`config.mk`:
```
export PLATFORM = ihp-sg13g2
export DESIGN_NAME = fifo_data_pack
export DESIGN_NICKNAME = d
export VERILOG_FILES = /design/src/rtl/fifo_word_pkg.sv /design/src/rtl/fifo_data_pack.sv
export SDC_FILE = /design/constraint.sdc
export NUM_CORES = 1
export LEC_CHECK = 0
export BUFFER_PORTS_ARGS = -buffer_cell sg13g2_buf_2
export CAP_MARGIN = 20
export CORE_AREA = 22 22 320 293
export CTS_BUF_LIST = sg13g2_buf_8
export DETAILED_ROUTE_END_ITERATION = 6
export DIE_AREA = 0 0 342 315
export SYNTH_ARGS = -nofsm -noshare
export SYNTH_HDL_FRONTEND = slang
export SYNTH_SLANG_ARGS = --single-unit
```
`constraint.sdc`:
```
create_clock -name clk -period 3.25 [get_ports clk]
set_input_delay 0.65 -clock clk [delete_from_list [all_inputs] [get_ports clk]]
set_output_delay 0.65 -clock clk [all_outputs]
set_load 0.02 [all_outputs]
```
`src/rtl/fifo_word_pkg.sv`:
```
// Shared layout of the 140-bit channel FIFO word.
// Used by the write-side packer and the read-side resolver.
package fifo_word_pkg;

    localparam int FIFO_W    = 140;
    localparam int DATA_W    = 16;
    localparam int MAX_WORDS = 8;
    localparam int CH_W      = 8;
    localparam int LEN_W     = 4;

    localparam int LEN_LSB  = 0;
    localparam int CH_LSB   = 4;
    localparam int DATA_LSB = 12;

    localparam int PAYLOAD_W = DATA_W * MAX_WORDS;
    localparam int IDX_W     = $clog2(MAX_WORDS);
    localparam int LSB_W     = $clog2(PAYLOAD_W);

    typedef enum logic [1:0] {
        IDLE,
        FILL,
        FLUSH
    } pack_state_e;

    // Word 0 sits at the top of the payload, later words below it.
    function automatic logic [LSB_W-1:0] slot_lsb(logic [IDX_W-1:0] idx);
        return LSB_W'(PAYLOAD_W - DATA_W) - LSB_W'(32'(idx) * DATA_W);
    endfunction

    function automatic logic [FIFO_W-1:0] pack_word(
        logic [PAYLOAD_W-1:0] d,
        logic [CH_W-1:0]      ch,
        logic [LEN_W-1:0]     len
    );
        return {d, ch, len};
    endfunction

endpackage

```
`src/rtl/fifo_data_pack.sv`:
```
// Write-side packer: gathers up to eight tagged 16-bit words
// into one 140-bit FIFO entry and writes it under back-pressure.
module fifo_data_pack
    import fifo_word_pkg::*;
#(
    parameter int CNT_W = 16
) (
    input  logic              clk,
    input  logic              rst,
    input  logic [DATA_W-1:0] din,
    input  logic [CH_W-1:0]   din_ch,
    input  logic              din_last,
    input  logic              din_vld,
    output logic              din_rdy,
    input  logic              fifo_full,
    output logic              fifo_wr_en,
    output logic [FIFO_W-1:0] data_to_fifo,
    output logic              err_ch_zero,
    output logic [CNT_W-1:0]  frame_cnt
);

    pack_state_e          state_q, state_d;
    logic [IDX_W-1:0]     idx_q, idx_d;
    logic [CH_W-1:0]      ch_q, ch_d;
    logic [PAYLOAD_W-1:0] buf_q, buf_d;
    logic [FIFO_W-1:0]    out_q, out_d;
    logic                 err_q, err_d;
    logic [CNT_W-1:0]     cnt_q, cnt_d;

    logic ch_zero;
    logic ch_mismatch;
    logic xfer;

    assign ch_zero     = (din_ch == '0);
    assign ch_mismatch = din_vld && !ch_zero && (din_ch != ch_q);

    // A word from another channel closes the open frame and waits.
    assign din_rdy = !rst && ((state_q == IDLE) ||
                              (state_q == FILL && !ch_mismatch));
    assign xfer    = din_vld && din_rdy;

    assign fifo_wr_en   = (state_q == FLUSH) && !fifo_full;
    assign data_to_fifo = out_q;
    assign err_ch_zero  = err_q;
    assign frame_cnt    = cnt_q;

    always_comb begin
        state_d = state_q;
        idx_d   = idx_q;
        ch_d    = ch_q;
        buf_d   = buf_q;
        out_d   = out_q;
        err_d   = 1'b0;
        cnt_d   = cnt_q;
        unique case (state_q)
            IDLE: begin
                if (xfer && ch_zero) begin
                    err_d = 1'b1;
                end else if (xfer) begin
                    buf_d = {din, {(PAYLOAD_W - DATA_W){1'b0}}};
                    ch_d  = din_ch;
                    if (din_last) begin
                        state_d = FLUSH;
                        idx_d   = '0;
                        out_d   = pack_word(buf_d, din_ch, LEN_W'(1));
                    end else begin
                        state_d = FILL;
                        idx_d   = IDX_W'(1);
                    end
                end
            end
            FILL: begin
                if (ch_mismatch) begin
                    state_d = FLUSH;
                    idx_d   = '0;
                    out_d   = pack_word(buf_q, ch_q, LEN_W'(idx_q));
                end else if (xfer && ch_zero) begin
                    err_d = 1'b1;
                end else if (xfer) begin
                    buf_d[slot_lsb(idx_q) +: DATA_W] = din;
                    if (din_last || idx_q == IDX_W'(MAX_WORDS - 1)) begin
                        state_d = FLUSH;
                        idx_d   = '0;
                        out_d   = pack_word(buf_d, ch_q,
                                            LEN_W'(idx_q) + LEN_W'(1));
                    end else begin
                        idx_d = idx_q + IDX_W'(1);
                    end
                end
            end
            FLUSH: begin
                if (!fifo_full) begin
                    state_d = IDLE;
                    idx_d   = '0;
                    if (cnt_q != '1) begin
                        cnt_d = cnt_q + CNT_W'(1);
                    end
                end
            end
            default: begin
                state_d = IDLE;
                idx_d   = '0;
            end
        endcase
    end

    always_ff @(posedge clk) begin
        if (rst) begin
            state_q <= IDLE;
            idx_q   <= '0;
            ch_q    <= '0;
            buf_q   <= '0;
            out_q   <= '0;
            err_q   <= 1'b0;
            cnt_q   <= '0;
        end else begin
            state_q <= state_d;
            idx_q   <= idx_d;
            ch_q    <= ch_d;
            buf_q   <= buf_d;
            out_q   <= out_d;
            err_q   <= err_d;
            cnt_q   <= cnt_d;
        end
    end

endmodule

```
`ihp-sg13g2_excerpts/config.mk`:
```
# Some lines of ihp-sg13g2/config.mk
# A value set with ?= is a default, which the design's own settings replace.
export DONT_USE_CELLS += \
sg13g2_lgcp_1 \
sg13g2_sighold \
sg13g2_slgcp_1 \
sg13g2_dfrbp_2
export IO_PLACER_V ?= Metal2
export IO_PLACER_H ?= Metal3
export MIN_ROUTING_LAYER    ?= Metal2
export MAX_ROUTING_LAYER    ?= Metal5
```
`ihp-sg13g2_excerpts/tech.lef`:
```
# Some lines of ihp-sg13g2/lef/sg13g2_tech.lef
LAYER Metal2
  TYPE ROUTING ;
  DIRECTION VERTICAL ;
  PITCH 0.48 ;
  WIDTH 0.20 ;
END Metal2
LAYER Metal3
  TYPE ROUTING ;
  DIRECTION HORIZONTAL ;
  PITCH 0.42 ;
  WIDTH 0.20 ;
END Metal3
LAYER Metal4
  TYPE ROUTING ;
  DIRECTION VERTICAL ;
  PITCH 0.48 ;
  WIDTH 0.20 ;
END Metal4
LAYER Metal5
  TYPE ROUTING ;
  DIRECTION HORIZONTAL ;
  PITCH 0.42 ;
  WIDTH 0.20 ;
END Metal5
# Some lines of ihp-sg13g2/lef/sg13g2_stdcell.lef
SITE CoreSite
  CLASS CORE ;
  SIZE 0.48 BY 3.78 ;
END CoreSite
```
`ihp-sg13g2_excerpts/setRC.tcl`:
```
# Some lines of ihp-sg13g2/setRC.tcl
# kohm/um and pF/um, for estimates until the routed wires are extracted.
set_layer_rc -layer Metal2 -resistance 2.53519E-03 -capacitance 1.69121E-04
set_layer_rc -layer Metal3 -resistance 1.54329E-03 -capacitance 1.82832E-04
set_layer_rc -layer Metal4 -resistance 6.31424E-04 -capacitance 1.66454E-04
set_layer_rc -layer Metal5 -resistance 6.84051E-04 -capacitance 8.57431E-05
set_wire_rc -signal -resistance 2.07259E-03 -capacitance 1.73072E-04
set_wire_rc -clock -resistance 2.48603E-03 -capacitance 1.44812E-04
```
`ihp-sg13g2_excerpts/cells.lib`:
```
/* An excerpt, not the whole library; the values are those that the flow read. It holds, for a
   selection of cell families, the type with the most total area after synthesis of run 1. Some
   cells of the worst setup path after synthesis of run 1 are included. Delay tables are given for
   some arcs of that path. Where several tables fit an arc's edges, the slowest sets its delay;
   tables that set no delay on this path are left out. The other tables are samples, cut to their
   first index points. Everything else is left out. */
/* ihp-sg13g2/lib/sg13g2_stdcell_typ_1p20V_25C.lib */
library (sg13g2_stdcell_typ_1p20V_25C) {
  delay_model : table_lookup;
  capacitive_load_unit (1,pf);
  leakage_power_unit : "1pW";
  time_unit : "1ns";
  voltage_unit : "1V";
  input_threshold_pct_fall : 50;
  input_threshold_pct_rise : 50;
  nom_temperature : 25;
  nom_voltage : 1.2;
  output_threshold_pct_fall : 50;
  output_threshold_pct_rise : 50;
  slew_lower_threshold_pct_fall : 20;
  slew_lower_threshold_pct_rise : 20;
  slew_upper_threshold_pct_fall : 80;
  slew_upper_threshold_pct_rise : 80;
  operating_conditions (sg13g2_stdcell_typ_1p20V_25C) {
    process : 1;
    temperature : 25;
    voltage : 1.2;
  }
  lu_table_template (TIMING_DELAY_7x7ds1) {
    variable_1 : input_net_transition;
    variable_2 : total_output_net_capacitance;
  }
  power_lut_template (passive_POWER_7x1ds1) {
    variable_1 : input_transition_time;
  }
  cell (sg13g2_a21oi_1) {
    area : 9.072;
    pin (Y) {
      direction : "output";
      function : "!((A1*A2)+B1)";
      timing () {
        related_pin : "A2";
        timing_sense : negative_unate;
        timing_type : combinational;
        cell_rise (TIMING_DELAY_7x7ds1) {
          index_1 ("0.0186, 0.0966, 0.174, 0.3294, 0.6408, 1.263, 2.5074");
          index_2 ("0.001, 0.0234, 0.039, 0.0648, 0.108, 0.18, 0.3");
          values ( \
            "0.0549455, 0.186451, 0.276798, 0.42621, 0.675843, 1.09195, 1.7847", \
            "0.0831245, 0.219637, 0.310125, 0.459486, 0.709508, 1.12567, 1.81979", \
            "0.100136, 0.247476, 0.338835, 0.488364, 0.738427, 1.15533, 1.84734", \
            "0.12236, 0.296557, 0.393826, 0.546295, 0.796906, 1.21322, 1.90683", \
            "0.149599, 0.375366, 0.487611, 0.654506, 0.914106, 1.33362, 2.02739", \
            "0.180584, 0.486707, 0.627909, 0.826543, 1.11728, 1.56075, 2.26428", \
            "0.221985, 0.635455, 0.826465, 1.08257, 1.43728, 1.94731, 2.70578" \
          );
        }
      }
    }
    pin (A1) {
      direction : "input";
      capacitance : 0.00301392;
    }
    pin (A2) {
      direction : "input";
      capacitance : 0.00304949;
    }
    pin (B1) {
      direction : "input";
      capacitance : 0.00287829;
    }
  }
  cell (sg13g2_a22oi_1) {
    area : 10.8486;
    cell_leakage_power : 138.865;
    pin (Y) {
      direction : "output";
      function : "!((A1*A2)+(B1*B2))";
    }
    pin (A1) {
      direction : "input";
      capacitance : 0.00310361;
    }
    pin (A2) {
      direction : "input";
      capacitance : 0.00309569;
    }
    pin (B1) {
      direction : "input";
      capacitance : 0.00303787;
    }
    pin (B2) {
      direction : "input";
      capacitance : 0.00301539;
    }
  }
  cell (sg13g2_buf_4) {
    area : 14.5152;
    pin (X) {
      direction : "output";
      function : "A";
      timing () {
        related_pin : "A";
        timing_sense : positive_unate;
        timing_type : combinational;
        cell_fall (TIMING_DELAY_7x7ds1) {
          index_1 ("0.0186, 0.0966, 0.174, 0.3294, 0.6408, 1.263, 2.5074");
          index_2 ("0.001, 0.0936, 0.156, 0.2592, 0.432, 0.72, 1.2");
          values ( \
            "0.0624446, 0.126646, 0.162059, 0.219971, 0.3164, 0.47678, 0.744084", \
            "0.0998451, 0.165055, 0.200625, 0.258456, 0.354944, 0.515315, 0.782426", \
            "0.124525, 0.191821, 0.227359, 0.285247, 0.381483, 0.541902, 0.809068", \
            "0.159644, 0.231784, 0.267445, 0.325087, 0.421314, 0.581694, 0.848629", \
            "0.206049, 0.287523, 0.324136, 0.381138, 0.476863, 0.636349, 0.903047", \
            "0.260422, 0.356317, 0.393672, 0.451581, 0.546171, 0.704788, 0.970741", \
            "0.316414, 0.433542, 0.476436, 0.536923, 0.632485, 0.792146, 1.05667" \
          );
        }
      }
    }
    pin (A) {
      direction : "input";
      capacitance : 0.00370215;
    }
  }
  cell (sg13g2_dfrbpq_1) {
    area : 48.9888;
    cell_leakage_power : 510.516;
    pin (Q) {
      direction : "output";
      function : "IQ";
    }
    pin (CLK) {
      direction : "input";
      capacitance : 0.00276968;
      internal_power () {
        rise_power (passive_POWER_7x1ds1) {
          index_1 ("0.0186, 0.0966, 0.174");
          values ( \
            "0.0110468, 0.0106605, 0.0106869" \
          );
        }
      }
    }
    pin (D) {
      direction : "input";
      capacitance : 0.00141962;
    }
    pin (RESET_B) {
      direction : "input";
      capacitance : 0.00508666;
    }
    ff (IQ,IQN) {
      clear : "RESET_B'";
      clocked_on : "CLK";
      next_state : "D";
    }
  }
  cell (sg13g2_mux2_1) {
    area : 18.144;
    cell_leakage_power : 246.339;
    pin (X) {
      direction : "output";
      function : "(!S*A0)+(S*A1)";
    }
    pin (A0) {
      direction : "input";
      capacitance : 0.00278055;
    }
    pin (A1) {
      direction : "input";
      capacitance : 0.00288461;
    }
    pin (S) {
      direction : "input";
      capacitance : 0.00505031;
    }
  }
  cell (sg13g2_nand3_1) {
    area : 9.072;
    cell_leakage_power : 87.1848;
    pin (Y) {
      direction : "output";
      function : "!(A*B*C)";
    }
    pin (A) {
      direction : "input";
      capacitance : 0.00287977;
    }
    pin (B) {
      direction : "input";
      capacitance : 0.00300949;
    }
    pin (C) {
      direction : "input";
      capacitance : 0.00297917;
    }
  }
  cell (sg13g2_o21ai_1) {
    area : 9.072;
    cell_leakage_power : 126.64;
    pin (Y) {
      direction : "output";
      function : "!((A1+A2)*B1)";
    }
    pin (A1) {
      direction : "input";
      capacitance : 0.00337155;
    }
    pin (A2) {
      direction : "input";
      capacitance : 0.0033406;
    }
    pin (B1) {
      direction : "input";
      capacitance : 0.00320963;
    }
  }
  cell (sg13g2_xor2_1) {
    area : 14.5152;
    pin (X) {
      direction : "output";
      function : "(A^B)";
      timing () {
        related_pin : "B";
        timing_sense : positive_unate;
        timing_type : combinational;
        when : "!A";
        cell_fall (TIMING_DELAY_7x7ds1) {
          index_1 ("0.0186, 0.0966, 0.174, 0.3294, 0.6408, 1.263, 2.5074");
          index_2 ("0.001, 0.0234, 0.039, 0.0648, 0.108, 0.18, 0.3");
          values ( \
            "0.0809645, 0.141876, 0.177067, 0.234528, 0.330408, 0.490294, 0.756544", \
            "0.112178, 0.174534, 0.210026, 0.267472, 0.363279, 0.522967, 0.78912", \
            "0.133433, 0.197358, 0.233275, 0.290774, 0.386687, 0.546587, 0.812502", \
            "0.163567, 0.230612, 0.266597, 0.324382, 0.420676, 0.5805, 0.846538", \
            "0.203263, 0.277128, 0.313833, 0.37142, 0.467291, 0.6271, 0.893498", \
            "0.253888, 0.337879, 0.376417, 0.43392, 0.530161, 0.689753, 0.955462", \
            "0.313236, 0.417072, 0.460775, 0.52154, 0.618794, 0.779204, 1.04564" \
          );
        }
      }
    }
    pin (A) {
      direction : "input";
      capacitance : 0.00574527;
    }
    pin (B) {
      direction : "input";
      capacitance : 0.00513561;
    }
  }
}
```
**Yosys cells after proc, flatten, opt, wreduce, memory -nomap -nowiden**

Index checks and enable logic that the tools add are counted.

- Bits in registers: 298
- Input bits: 29
- Output and inout bits: 159
- Word-level logic and storage cells: 89

- Add/subtract/negate cells: 5
- Eq/ne operators: 15
- Shifts and indexed selects: 2
- Multiplexer cells: 36
- Bitwise gates (word level): 2
- Reduce and logical (&&, ||, !) cells: 22

Operators with widths:

| cell | number |
|---|---|
| two-way mux 140 bit | 7 |
| two-way mux 128 bit | 5 |
| case mux 140 bit (2 select lines) | 1 |
| case mux 128 bit (2 select lines) | 1 |
| bitwise mux 128 bit | 1 |
| variable shift 16 x 9 -> 128 bit, first input constant | 1 |
| indexed part select 16 x 9 -> 128 bit | 1 |
| two-way mux 3 bit | 7 |
| adder 16 x 1 -> 16 bit, second input constant | 1 |
| two-way mux 2 bit | 8 |
| != test 16 bit, second input constant | 1 |
| != test 2 bit, second input constant | 7 |
| AND reduction 6 bit | 2 |
| negator 7 -> 9 bit | 1 |
| case mux 3 bit (3 select lines) | 1 |
| logical NOT 8 bit | 1 |
| != test 8 bit | 1 |
| logical AND 1 bit | 7 |
| AND reduction 7 bit | 1 |
| subtractor 7 bit, first input constant | 1 |
| != test 3 bit, second input constant | 2 |
| case mux 2 bit (3 select lines) | 1 |
| AND reduction 3 bit | 2 |
| AND reduction 5 bit | 1 |
| 13 further kinds | 20 |

**Longest topological paths before layout**

Gate-level depths: netlist of run 1.

- Word-level depth: 13
- Depth in mapped cells: 11
- Mapped depth without buffers: 6

**Worst setup path before layout of run 1**

No wires, ideal clock.

- Path type: in2out
- Start point: input din_ch[6]
- End point: output din_rdy
- Data arrival time: 1.418 ns
- Required time: 2.600 ns
- Setup slack: 1.182 ns
- Stages: 6
- Path buffers: 2
- Cells stage by stage: xor2_1 > nor4_2 > buf_2 > a21oi_1 > buf_4 > a21oi_1

- Word-level cells in the longest chain between the ends: 8
- Elaborated cells on any way between the ends: 9
- Those cells by class: 1 x eq/ne; 8 x reduce/logical

Ends and longest elaborated chain:

| what | RTL line | RTL |
|---|---|---|
| start, declared | fifo_data_pack.sv:11 | `input logic [CH_W-1:0] din_ch,` |
| logical NOT 8 bit | fifo_data_pack.sv:34 | `assign ch_zero = (din_ch == '0);` |
| logical NOT 1 bit | fifo_data_pack.sv:35 | `assign ch_mismatch = din_vld && !ch_zero && (din_ch != ch_q);` |
| logical AND 1 bit | fifo_data_pack.sv:35 |  |
| logical AND 1 bit * | fifo_data_pack.sv:35 |  |
| logical NOT 1 bit * | fifo_data_pack.sv:39 | `(state_q == FILL && !ch_mismatch));` |
| logical AND 1 bit * | fifo_data_pack.sv:39 |  |
| logical OR 1 bit * | fifo_data_pack.sv:38 | `assign din_rdy = !rst && ((state_q == IDLE) \|\|` |
| logical AND 1 bit * | fifo_data_pack.sv:38 |  |
| end, declared | fifo_data_pack.sv:14 | `output logic din_rdy,` |

Every way passes the cells marked *; elsewhere a longest branch is shown, timed or not.

**Worst setup path after layout of run 1**

- Start point: input din_ch[3]
- End point: output din_rdy

The elaborated chain is that of the path after synthesis.

**Cells and area after synthesis of run 1, for the excerpt's cell types**

Cells by type:

| cell | number | total area (sq um) |
|---|---|---|
| dfrbpq_1 | 298 | 14,598.7 |
| o21ai_1 | 263 | 2,385.9 |
| nand3_1 | 148 | 1,342.7 |
| mux2_1 | 66 | 1,197.5 |
| a22oi_1 | 80 | 867.9 |
| xor2_1 | 21 | 304.8 |
| buf_4 | 17 | 246.8 |
| a21oi_1 | 25 | 226.8 |
| other types (26) | 562 | 4,902.5 |
| total | 1,480 | 26,073.5 |

**Cell delays on the worst setup path before layout of run 1**

No wires, ideal clock.

- Path type: in2out
- Arrival at the input port: 0.6500 ns

Arc by arc:

| cell | timing arc | edge in and out | input transition (ns) | fanout | load (pF) | arc delay (ns) |
|---|---|---|---|---|---|---|
| xor2_1 | B -> X | fall -> fall | 0.0000 | 1 | 0.0058 | 0.0866 |
| nor4_2 | A -> Y | fall -> rise | 0.0578 | 3 | 0.0081 | 0.1667 |
| buf_2 | A -> X | rise -> rise | 0.1322 | 10 | 0.0340 | 0.1564 |
| a21oi_1 | A2 -> Y | rise -> fall | 0.0813 | 1 | 0.0036 | 0.0784 |
| buf_4 | A -> X | fall -> fall | 0.0594 | 10 | 0.0328 | 0.1042 |
| a21oi_1 | A2 -> Y | fall -> rise | 0.0406 | 1 | 0.0200 | 0.1756 |

- Data arrival time: 1.4180 ns
- Required time: 2.6000 ns
- Setup slack: 1.1820 ns

==> flow_summary.yaml, run 1 <==
critical_path:
  reg2reg_to: "data_to_fifo[123]"
  crit_type: "in -> out"
  path_cells: "buf_2, or4_1, o21ai_1, a21oi_1, buf_1, a21oi_1, buf_2"
  crit_arrival_ns: 1.78
  r2r-start: "ch_q[4]"
  crit_fanout: 8
  slowest_stage: "o21ai_1"
  r2r_slack_ns: 1.23
  crit_start: "din_ch[3]"
  critical-path-max-stage-delay_ns: 0.26
  reg2reg_depth: 9
  end_kind: "primary output"
  critPathCapture: "din_rdy"
  cp.required_ns: 2.60
  startpoint_type: "primary input"
power:
  irDropWorstVdd_mv: 4.64
  power_density_nw_per_um2: 245
  p_leak_nw: 3190
  total_power_mw: 7.55
cts:
  clk_latency_ns: 0.31
  clockRootBuffer: "buf_8"
  cts_hold_buf: 0
  cts_resized: 0
  cts_sinks: 298
  cts_tree: "built"
  cts_htree_levels: 3
  clock_path_buffers: 3
  clk_pin_slew_ns: 0.03
  cts_inserted_buffers: 47
  cts_setup_buffers: 0
cells_and_area:
  fillerInstances: 5075
  layout-drive-gt1-share_pct: 13.3
  layout.cells.non_filler: 2035
  diodes: 0
  mostFrequentLayoutCells: "dfrbpq_1 (298), tiehi (298), o21ai_1 (263), buf_2 (190), buf_1 (160)"
  fin_nets: 2060
  area_delta_synth_final_pct: 18.1
placement:
  routabilityCongestion: 0.515
  hpwl_mm: 51.5
  dp_cells: 1982
  portBuffers: 187
grt:
  antenna_found_initial: 0
  gr-max-usage-layer: "Metal2"
  groute.usage.overall_pct: 7.84
  metal4_usage_pct: 0.0834
  grt_max_degree: 9
  grt_pass1_wl_mm: 95.5
  grt.metal2_usage_pct: 18.2
  grt_pass1_vias: 12390
  grt-ovfl-total: 0
  grt_use_metal3_pct: 13.5
logic_synthesis:
  syn_area_um2: 26100
  synth_seq_cells: 298
  synth_warnings: 1
  syn-instance-count: 1480
  synth_area_leaders: "dfrbpq_1 (56%), o21ai_1 (9.2%), nand3_1 (5.1%), mux2_1 (4.6%), nand2_1 (3.6%)"
  yosysUniqueCellTypes: 34
  yosysTopAreaCell: "dfrbpq_1"
  synth_top_area_share_pct: 56.0
  syn_avg_cell_area_um2: 17.6
  ys_seq_area_share_pct: 56.0
sta:
  period_share_pct: 74.8
  drv_fanout: 0
  worst_slew_pin_slew_ns: 0.565
  rsz0062_at_grt: "false"
  fin_skew_ns: 0.0186
  fin_crit_ns: 2.43
  hold_slack_ns: 0.281
  fin_setup_tns_ns: 0
  hold_viol_final: 0
  finalSetupViolCount: 0
  max-slew-margin-rel_pct: 77.5
  fmax_ghz: 0.411
  slew_viol_final: 0
detailed_routing:
  dr.first_iter.drc_count: 670
  final_antenna_net_count: 0
  vias_per_cell: 5.91
  drc: 0
  dr.pass1.iters: 5
  wl_mm: 66.1
  vias: 12030
  wl_per_cell_um: 32.5
floorplan:
  core_um2: 79900
  die_h_um: 315
  ios: 188
  start_util_pct: 32.6
  taps: 0
  die_w_um: 342
  dieArea_um2: 108000
  rows: 71
min_path:
  whs_path_depth: 2
  hold_class: "reg -> reg"
run:
  maxCapViolations: 0
status:
  status: "finished, final reports clean"
## sequential cells by signal, indices dropped and copies added, names as in the netlist
| signal | count |
|---|---|
| buf_q | 128 |
| data_to_fifo | 140 |
| frame_cnt | 16 |
| idx_q | 3 |
| state_q | 2 |
| ch_q | 8 |
| err_ch_zero | 1 |
## critical path, delay by kind of cell
| family | cells | cell delay (ns) |
|---|---|---|
| compound gates | 3 | 0.51 |
| buf+inv | 3 | 0.40 |
| simple gates | 1 | 0.22 |
## synth_stat cells
library cell and instances:
a22oi_1 80, nor2b_1 7, a21oi_2 1, nor3_2 2, buf_8 15, nor2b_2 1
nand2b_1 5, dfrbpq_1 298, nor4_1 4, xnor2_1 3, nand3_1 148, buf_4 17
nor2_1 43, nor4_2 2, buf_16 1, o21ai_1 263, nand3b_1 4, inv_1 64
buf_2 33, nand4_1 4, and3_1 3, a21oi_1 25, mux2_1 66, nor3_1 30
a21o_1 15, a221oi_1 2, buf_1 81, nand2_2 21, nand2_1 128, and4_1 4
xor2_1 21, tiehi 1, or4_1 2, and2_1 86
## metrics by stage
stage | worst slack, ns | instance area, µm² | util [%]
floorplan | 1.18 | 28200 | -
global placement | 0.755 | 29600 | 37.1
finish | 0.818 | 30800 | 38.6
detailed placement | 0.680 | 29600 | 37.1
CTS | 0.819 | 30800 | 38.6
global route | 0.718 | 30800 | 38.6
## layout make-up
type	instances	area [µm²]	area share, %
Timing Repair Buffer	352	2920	9.49
Clock buffer	49	1160	3.75
Inverter	64	348	1.13
Tie cell	298	2160	7.02
Clock inverter	4	25.4	0.0825
Multi-Input combinational cell	970	9590	31.1
Sequential cell	298	14600	47.4
## power by group
part | internal, mW | total [mW] | switching (mW)
registers | 5.02 | 5.04 | 0.0199
clock network | 1.12 | 2.08 | 0.956
logic | 0.114 | 0.427 | 0.312
## how the worst min path moves through the flow
stage                     slack (ns)        startpoint          endpoint
final                           0.28  data_to_fifo[83]  data_to_fifo[83]
after global routing            0.30  data_to_fifo[15]  data_to_fifo[15]
after CTS                       0.29  data_to_fifo[83]  data_to_fifo[83]
after detailed placement        0.28  data_to_fifo[83]  data_to_fifo[83]
after global placement          0.27  data_to_fifo[82]  data_to_fifo[82]
after floorplan                 0.27         buf_q[14]         buf_q[14]
## per-layer routing
metal | wire, µm | up-vias
Metal5 | 16 | -
Metal4 | 1940 | 4
Metal3 | 31700 | 326
Metal2 | 32500 | 5563
Metal1 | - | 6137
## cell families after synthesis
| logic type | Yosys count | synth area share [%] |
|---|---|---|
| simple gates | 494 | 16.6 |
| flops | 298 | 56.0 |
| xor+xnor | 24 | 1.34 |
| mux | 66 | 4.59 |
| compound gates | 386 | 14.2 |
| other cells | 1 | 0.0278 |
| buf+inv | 211 | 7.22 |
Power figures use the tool's default switching activity.
==> inputs of run 2 (changes only) <==
Clock period 3.25 ns to 2.2 ns, I/O delays scaled along.
==> run 2 against run 1 <==
Non-clock buffer count rose by 28. Flip-flop and latch count is the same. Core utilization grew 0.52 points. Count of clock-buffer cells in the layout stayed put. Sequential share of layout area decreased by 0.63 points. Global-route usage about the same.
==> flow_summary.yaml, run 2 (synthesized netlist as in run 1, its figures left out) <==
cts:
  clock_path_buffers: 3
  clk_latency_ns: 0.30
  clockRootBuffer: "buf_8"
  clk_pin_slew_ns: 0.03
  cts_setup_buffers: 0
  cts_inserted_buffers: 47
  cts_htree_levels: 3
  cts_tree: "built"
  cts_resized: 0
  cts_hold_buf: 0
  cts_sinks: 298
cells_and_area:
  area_delta_synth_final_pct: 19.7
  multi_input_area_um2: 9590
  final_util_pct: 39.1
  regArea_um2: 14600
  largest_reg_flops: 140
  diodes: 0
  fillerInstances: 5028
  final_area_um2: 31200
  layout.cells.non_filler: 2061
  mostFrequentLayoutCells: "dfrbpq_1 (298), tiehi (298), o21ai_1 (263), buf_2 (209), buf_1 (157)"
  layout-drive-gt1-share_pct: 14.6
  fin_nets: 2088
placement:
  placed_area_um2: 30000
  dp_cells: 2010
  hpwl_mm: 51.7
  place_ws_ns: 0.0830
  portBuffers: 187
  routabilityCongestion: 0.517
critical_path:
  r2r_slack_ns: 0.46
  crit_arrival_ns: 1.62
  end_kind: "primary output"
  crit_fanout: 8
  crit_type: "in -> out"
  r2r-start: "ch_q[4]"
  startpoint_type: "primary input"
  cp.required_ns: 1.76
  reg2reg_depth: 8
  reg2reg_to: "data_to_fifo[20]"
sta:
  timing.final.ws_setup_ns: 0.139
  drv_fanout: 0
  fin_crit_ns: 2.06
  worst_slew_pin_slew_ns: 0.469
  rsz0062_at_grt: "false"
  finalSetupViolCount: 0
  slew_viol_final: 0
  fmax_ghz: 0.485
  max-slew-margin-rel_pct: 81.3
  fin_skew_ns: 0.0114
  fin_setup_tns_ns: 0
  period_share_pct: 93.7
  hold_viol_final: 0
floorplan:
  ios: 188
  die_h_um: 315
  rows: 71
  core_um2: 79900
  dieArea_um2: 108000
  start_util_pct: 32.6
  die_w_um: 342
  taps: 0
grt:
  grt_pass1_vias: 12478
  grt_max_degree: 9
  grt-ovfl-total: 0
  antenna_found_initial: 0
  groute.usage.overall_pct: 7.88
  grt_pass1_wl_mm: 96.0
run:
  maxCapViolations: 0
detailed_routing:
  dr.first_iter.drc_count: 622
  final_antenna_net_count: 0
  vias: 11955
  drc: 0
  vias_per_cell: 5.80
  wl_mm: 65.8
  dr.pass1.iters: 5
  wl_per_cell_um: 31.9
status:
  status: "finished, final reports clean"
power:
  power_density_nw_per_um2: 357
  irDropWorstVdd_mv: 6.24
  p_leak_nw: 3180
min_path:
  hold_path_end: "data_to_fifo[104]"
  hold_class: "reg -> reg"
  whs_path_depth: 2
  min-delay-start: "data_to_fifo[104]"
==> run 2: cell types whose count changed in the layout (fill, tap and decap cells not counted), sizes merged <==
cell | previous run | this run
buf | 401 | 429
inv | 68 | 66
==> run 2: power breakdown <==
part | switching, mW | total (mW) | internal (mW)
logic | 0.462 | 0.654 | 0.192
registers | 0.0291 | 7.45 | 7.42
clock network | 1.40 | 3.05 | 1.65
total | 1.89 | 11.2 | 9.26
==> run 2: final cells by class <==
cell class	instances	share of cell area [%]
timing repair buffer	380	10.7
inverter	64	1.12
tie	298	6.93
clock buffer	49	3.70
clock inverter	2	0.0523
multi-input combinational	970	30.7
sequential	298	46.8
==> run 2: worst max-delay path by stage <==
stage,cells past startpoint,startpoint,slack [ns],to
floorplan,10,din_ch[6],0.51,data_to_fifo[128]
global placement,10,din_ch[3],0.13,data_to_fifo[14]
detailed placement,10,din_ch[3],0.08,data_to_fifo[15]
CTS,7,din_ch[3],0.15,din_rdy
global route,7,din_ch[7],0.07,din_rdy
finish,7,din_ch[3],0.14,din_rdy
==> run 2: through the flow <==
step,total power [mW],hold slack (ns)
final,11.2,0.282
after global routing,11.5,0.298
after CTS,11.2,0.280
after detailed placement,8.17,0.275
after global placement,8.16,0.274
after floorplan,7.95,0.266
==> run 2: worst max-delay path, cell delays in order <==
cell and delay, ns:
buf_2 0.08, or4_1 0.22, o21ai_1 0.26, a21oi_1 0.14, buf_1 0.19, a21oi_1 0.14, buf_2 0.13
==> run 2: per-layer routing <==
layer / up-vias / global-route usage, % / wire [µm]
Metal2: 5490 / 17.7 / 31900
Metal4: 7 / 0.258 / 1840
Metal1: 6212 / - / -
Metal5: - / 0 / 41
Metal3: 246 / 13.9 / 32000
==> inputs of run 3 (changes only) <==
Settings changed: PLACE_DENSITY from default to 0.5.
==> run 3 against run 2 <==
Global-route usage increased by 0.14 points. Critical path depth decreased by 1. Largest cell class unchanged. Cell count about the same. Critical path type unchanged. Critical endpoint unchanged.
==> flow_summary.yaml, run 3 (synthesized netlist as in run 1, its figures left out) <==
floorplan:
  ios: 188
  taps: 0
  die_h_um: 315
  start_util_pct: 32.6
  rows: 71
  die_w_um: 342
  core_um2: 79900
  dieArea_um2: 108000
critical_path:
  crit_type: "in -> out"
  r2r_slack_ns: 0.43
  crit_arrival_ns: 1.58
  crit_fanout: 6
  cp.required_ns: 1.76
  startpoint_type: "primary input"
  end_kind: "primary output"
sta:
  timing.final.ws_setup_ns: 0.177
  finalSetupViolCount: 0
  worst_slew_pin_slew_ns: 0.398
  slew_viol_final: 0
  drv_fanout: 0
  fin_setup_tns_ns: 0
  fin_skew_ns: 0.0142
  hold_viol_final: 0
  hold_slack_ns: 0.282
  max-slew-margin-rel_pct: 84.1
  fmax_ghz: 0.494
  fin_crit_ns: 2.02
  period_share_pct: 91.9
  rsz0062_at_grt: "false"
cells_and_area:
  mostFrequentLayoutCells: "dfrbpq_1 (298), tiehi (298), o21ai_1 (263), buf_2 (223), nand3_1 (148)"
  fin_nets: 2090
  regArea_um2: 14600
  largest_reg_flops: 140
  fillerInstances: 5102
  multi_input_area_um2: 9590
  layout-drive-gt1-share_pct: 15.4
  area_delta_synth_final_pct: 19.8
  layout.cells.non_filler: 2063
  final_util_pct: 39.1
  diodes: 0
cts:
  cts_htree_levels: 3
  cts_tree: "built"
  cts_hold_buf: 0
  clockRootBuffer: "buf_8"
  cts_resized: 0
  cts_inserted_buffers: 47
  cts_sinks: 298
  clk_pin_slew_ns: 0.03
  clock_path_buffers: 3
  clk_latency_ns: 0.31
  cts_setup_buffers: 0
power:
  power_density_nw_per_um2: 359
  p_int_mw: 9.26
  irDropWorstVdd_mv: 7.46
  seq_power_share_pct: 66.4
  clkPwrFrac_pct: 27.7
  p_sw_share_pct: 17.4
  pwr-share-comb_pct: 5.9
  p_leak_nw: 3160
  p_sw_mw: 1.95
grt:
  groute.usage.overall_pct: 8.02
  antenna_found_initial: 0
  grt_max_degree: 9
  grt-ovfl-total: 0
  grt_pass1_vias: 12606
  grt_pass1_wl_mm: 97.4
status:
  status: "finished, final reports clean"
run:
  maxCapViolations: 0
placement:
  dp_cells: 2012
  place_ws_ns: 0.0512
  routabilityCongestion: 0.519
  hpwl_mm: 52.6
  portBuffers: 187
detailed_routing:
  dr_wl_metal4_um: 791
  drc: 0
  wl_mm: 67.2
  metal3_length_mm: 32.7
  vias_per_cell: 5.76
  vias: 11878
  final_antenna_net_count: 0
  wl_metal2_mm: 33.8
  dr.pass1.iters: 5
  wl_per_cell_um: 32.6
  dr.first_iter.drc_count: 662
min_path:
  hold_class: "reg -> reg"
==> run 3: cell types whose count changed in the layout (fill, tap and decap cells not counted) <==
cell	before	now
buf_4	2	9
buf_8	61	57
inv_2	0	1
buf_1	157	142
inv_1	65	64
buf_2	209	223
==> run 3: worst paths after layout <==
kind / from / endpoint / cells past startpoint
max: din_ch[7] / din_rdy / 6
min: data_to_fifo[25] / data_to_fifo[25] / 2
min reg2reg: data_to_fifo[25] / data_to_fifo[25] / 2
max reg2reg: idx_q[0] / data_to_fifo[116] / 9
==> run 3: metal layers <==
| metal | track usage [%] | vias up | part of all wire (%) |
|---|---|---|---|
| Metal1 | - | 6200 | - |
| Metal2 | 18.2 | 5530 | 50 |
| Metal3 | 14.2 | 146 | 49 |
| Metal4 | 0 | 2 | 1.2 |
| Metal5 | 0 | - | 0.015 |
==> run 3: power groups by stage <==
stage          Combinational [mW]  Sequential [mW]  Clock [mW]
2_1_floorplan               0.416             7.54           0
3_3_place_gp                0.652             7.53           0
3_5_place_dp                0.651             7.53           0
4_1_cts                     0.654             7.45        3.16
5_1_grt                     0.729             7.45        3.37
6_report                    0.659             7.45        3.11
==> run 3: metrics by stage <==
step / power (mW) / instance area, µm²
6_report: 11.2 / 31200
5_1_grt: 11.5 / 31200
4_1_cts: 11.3 / 31200
3_5_place_dp: 8.18 / 30100
3_3_place_gp: 8.18 / 30100
2_1_floorplan: 7.95 / 28200
==> run 3: worst max-delay path: stages <==
cell	delay, ns
buf_2	0.08
or4_1	0.24
o21ai_1	0.26
a21oi_1	0.24
a21oi_1	0.18
buf_2	0.14
==> run 3: layout make-up <==
class / instances / share of cell area, %
Clock buffer: 49 / 3.70
Clock inverter: 2 / 0.0581
Inverter: 64 / 1.11
Multi-Input combinational cell: 970 / 30.7
Sequential cell: 298 / 46.7
Tie cell: 298 / 6.92
Timing Repair Buffer: 382 / 10.8
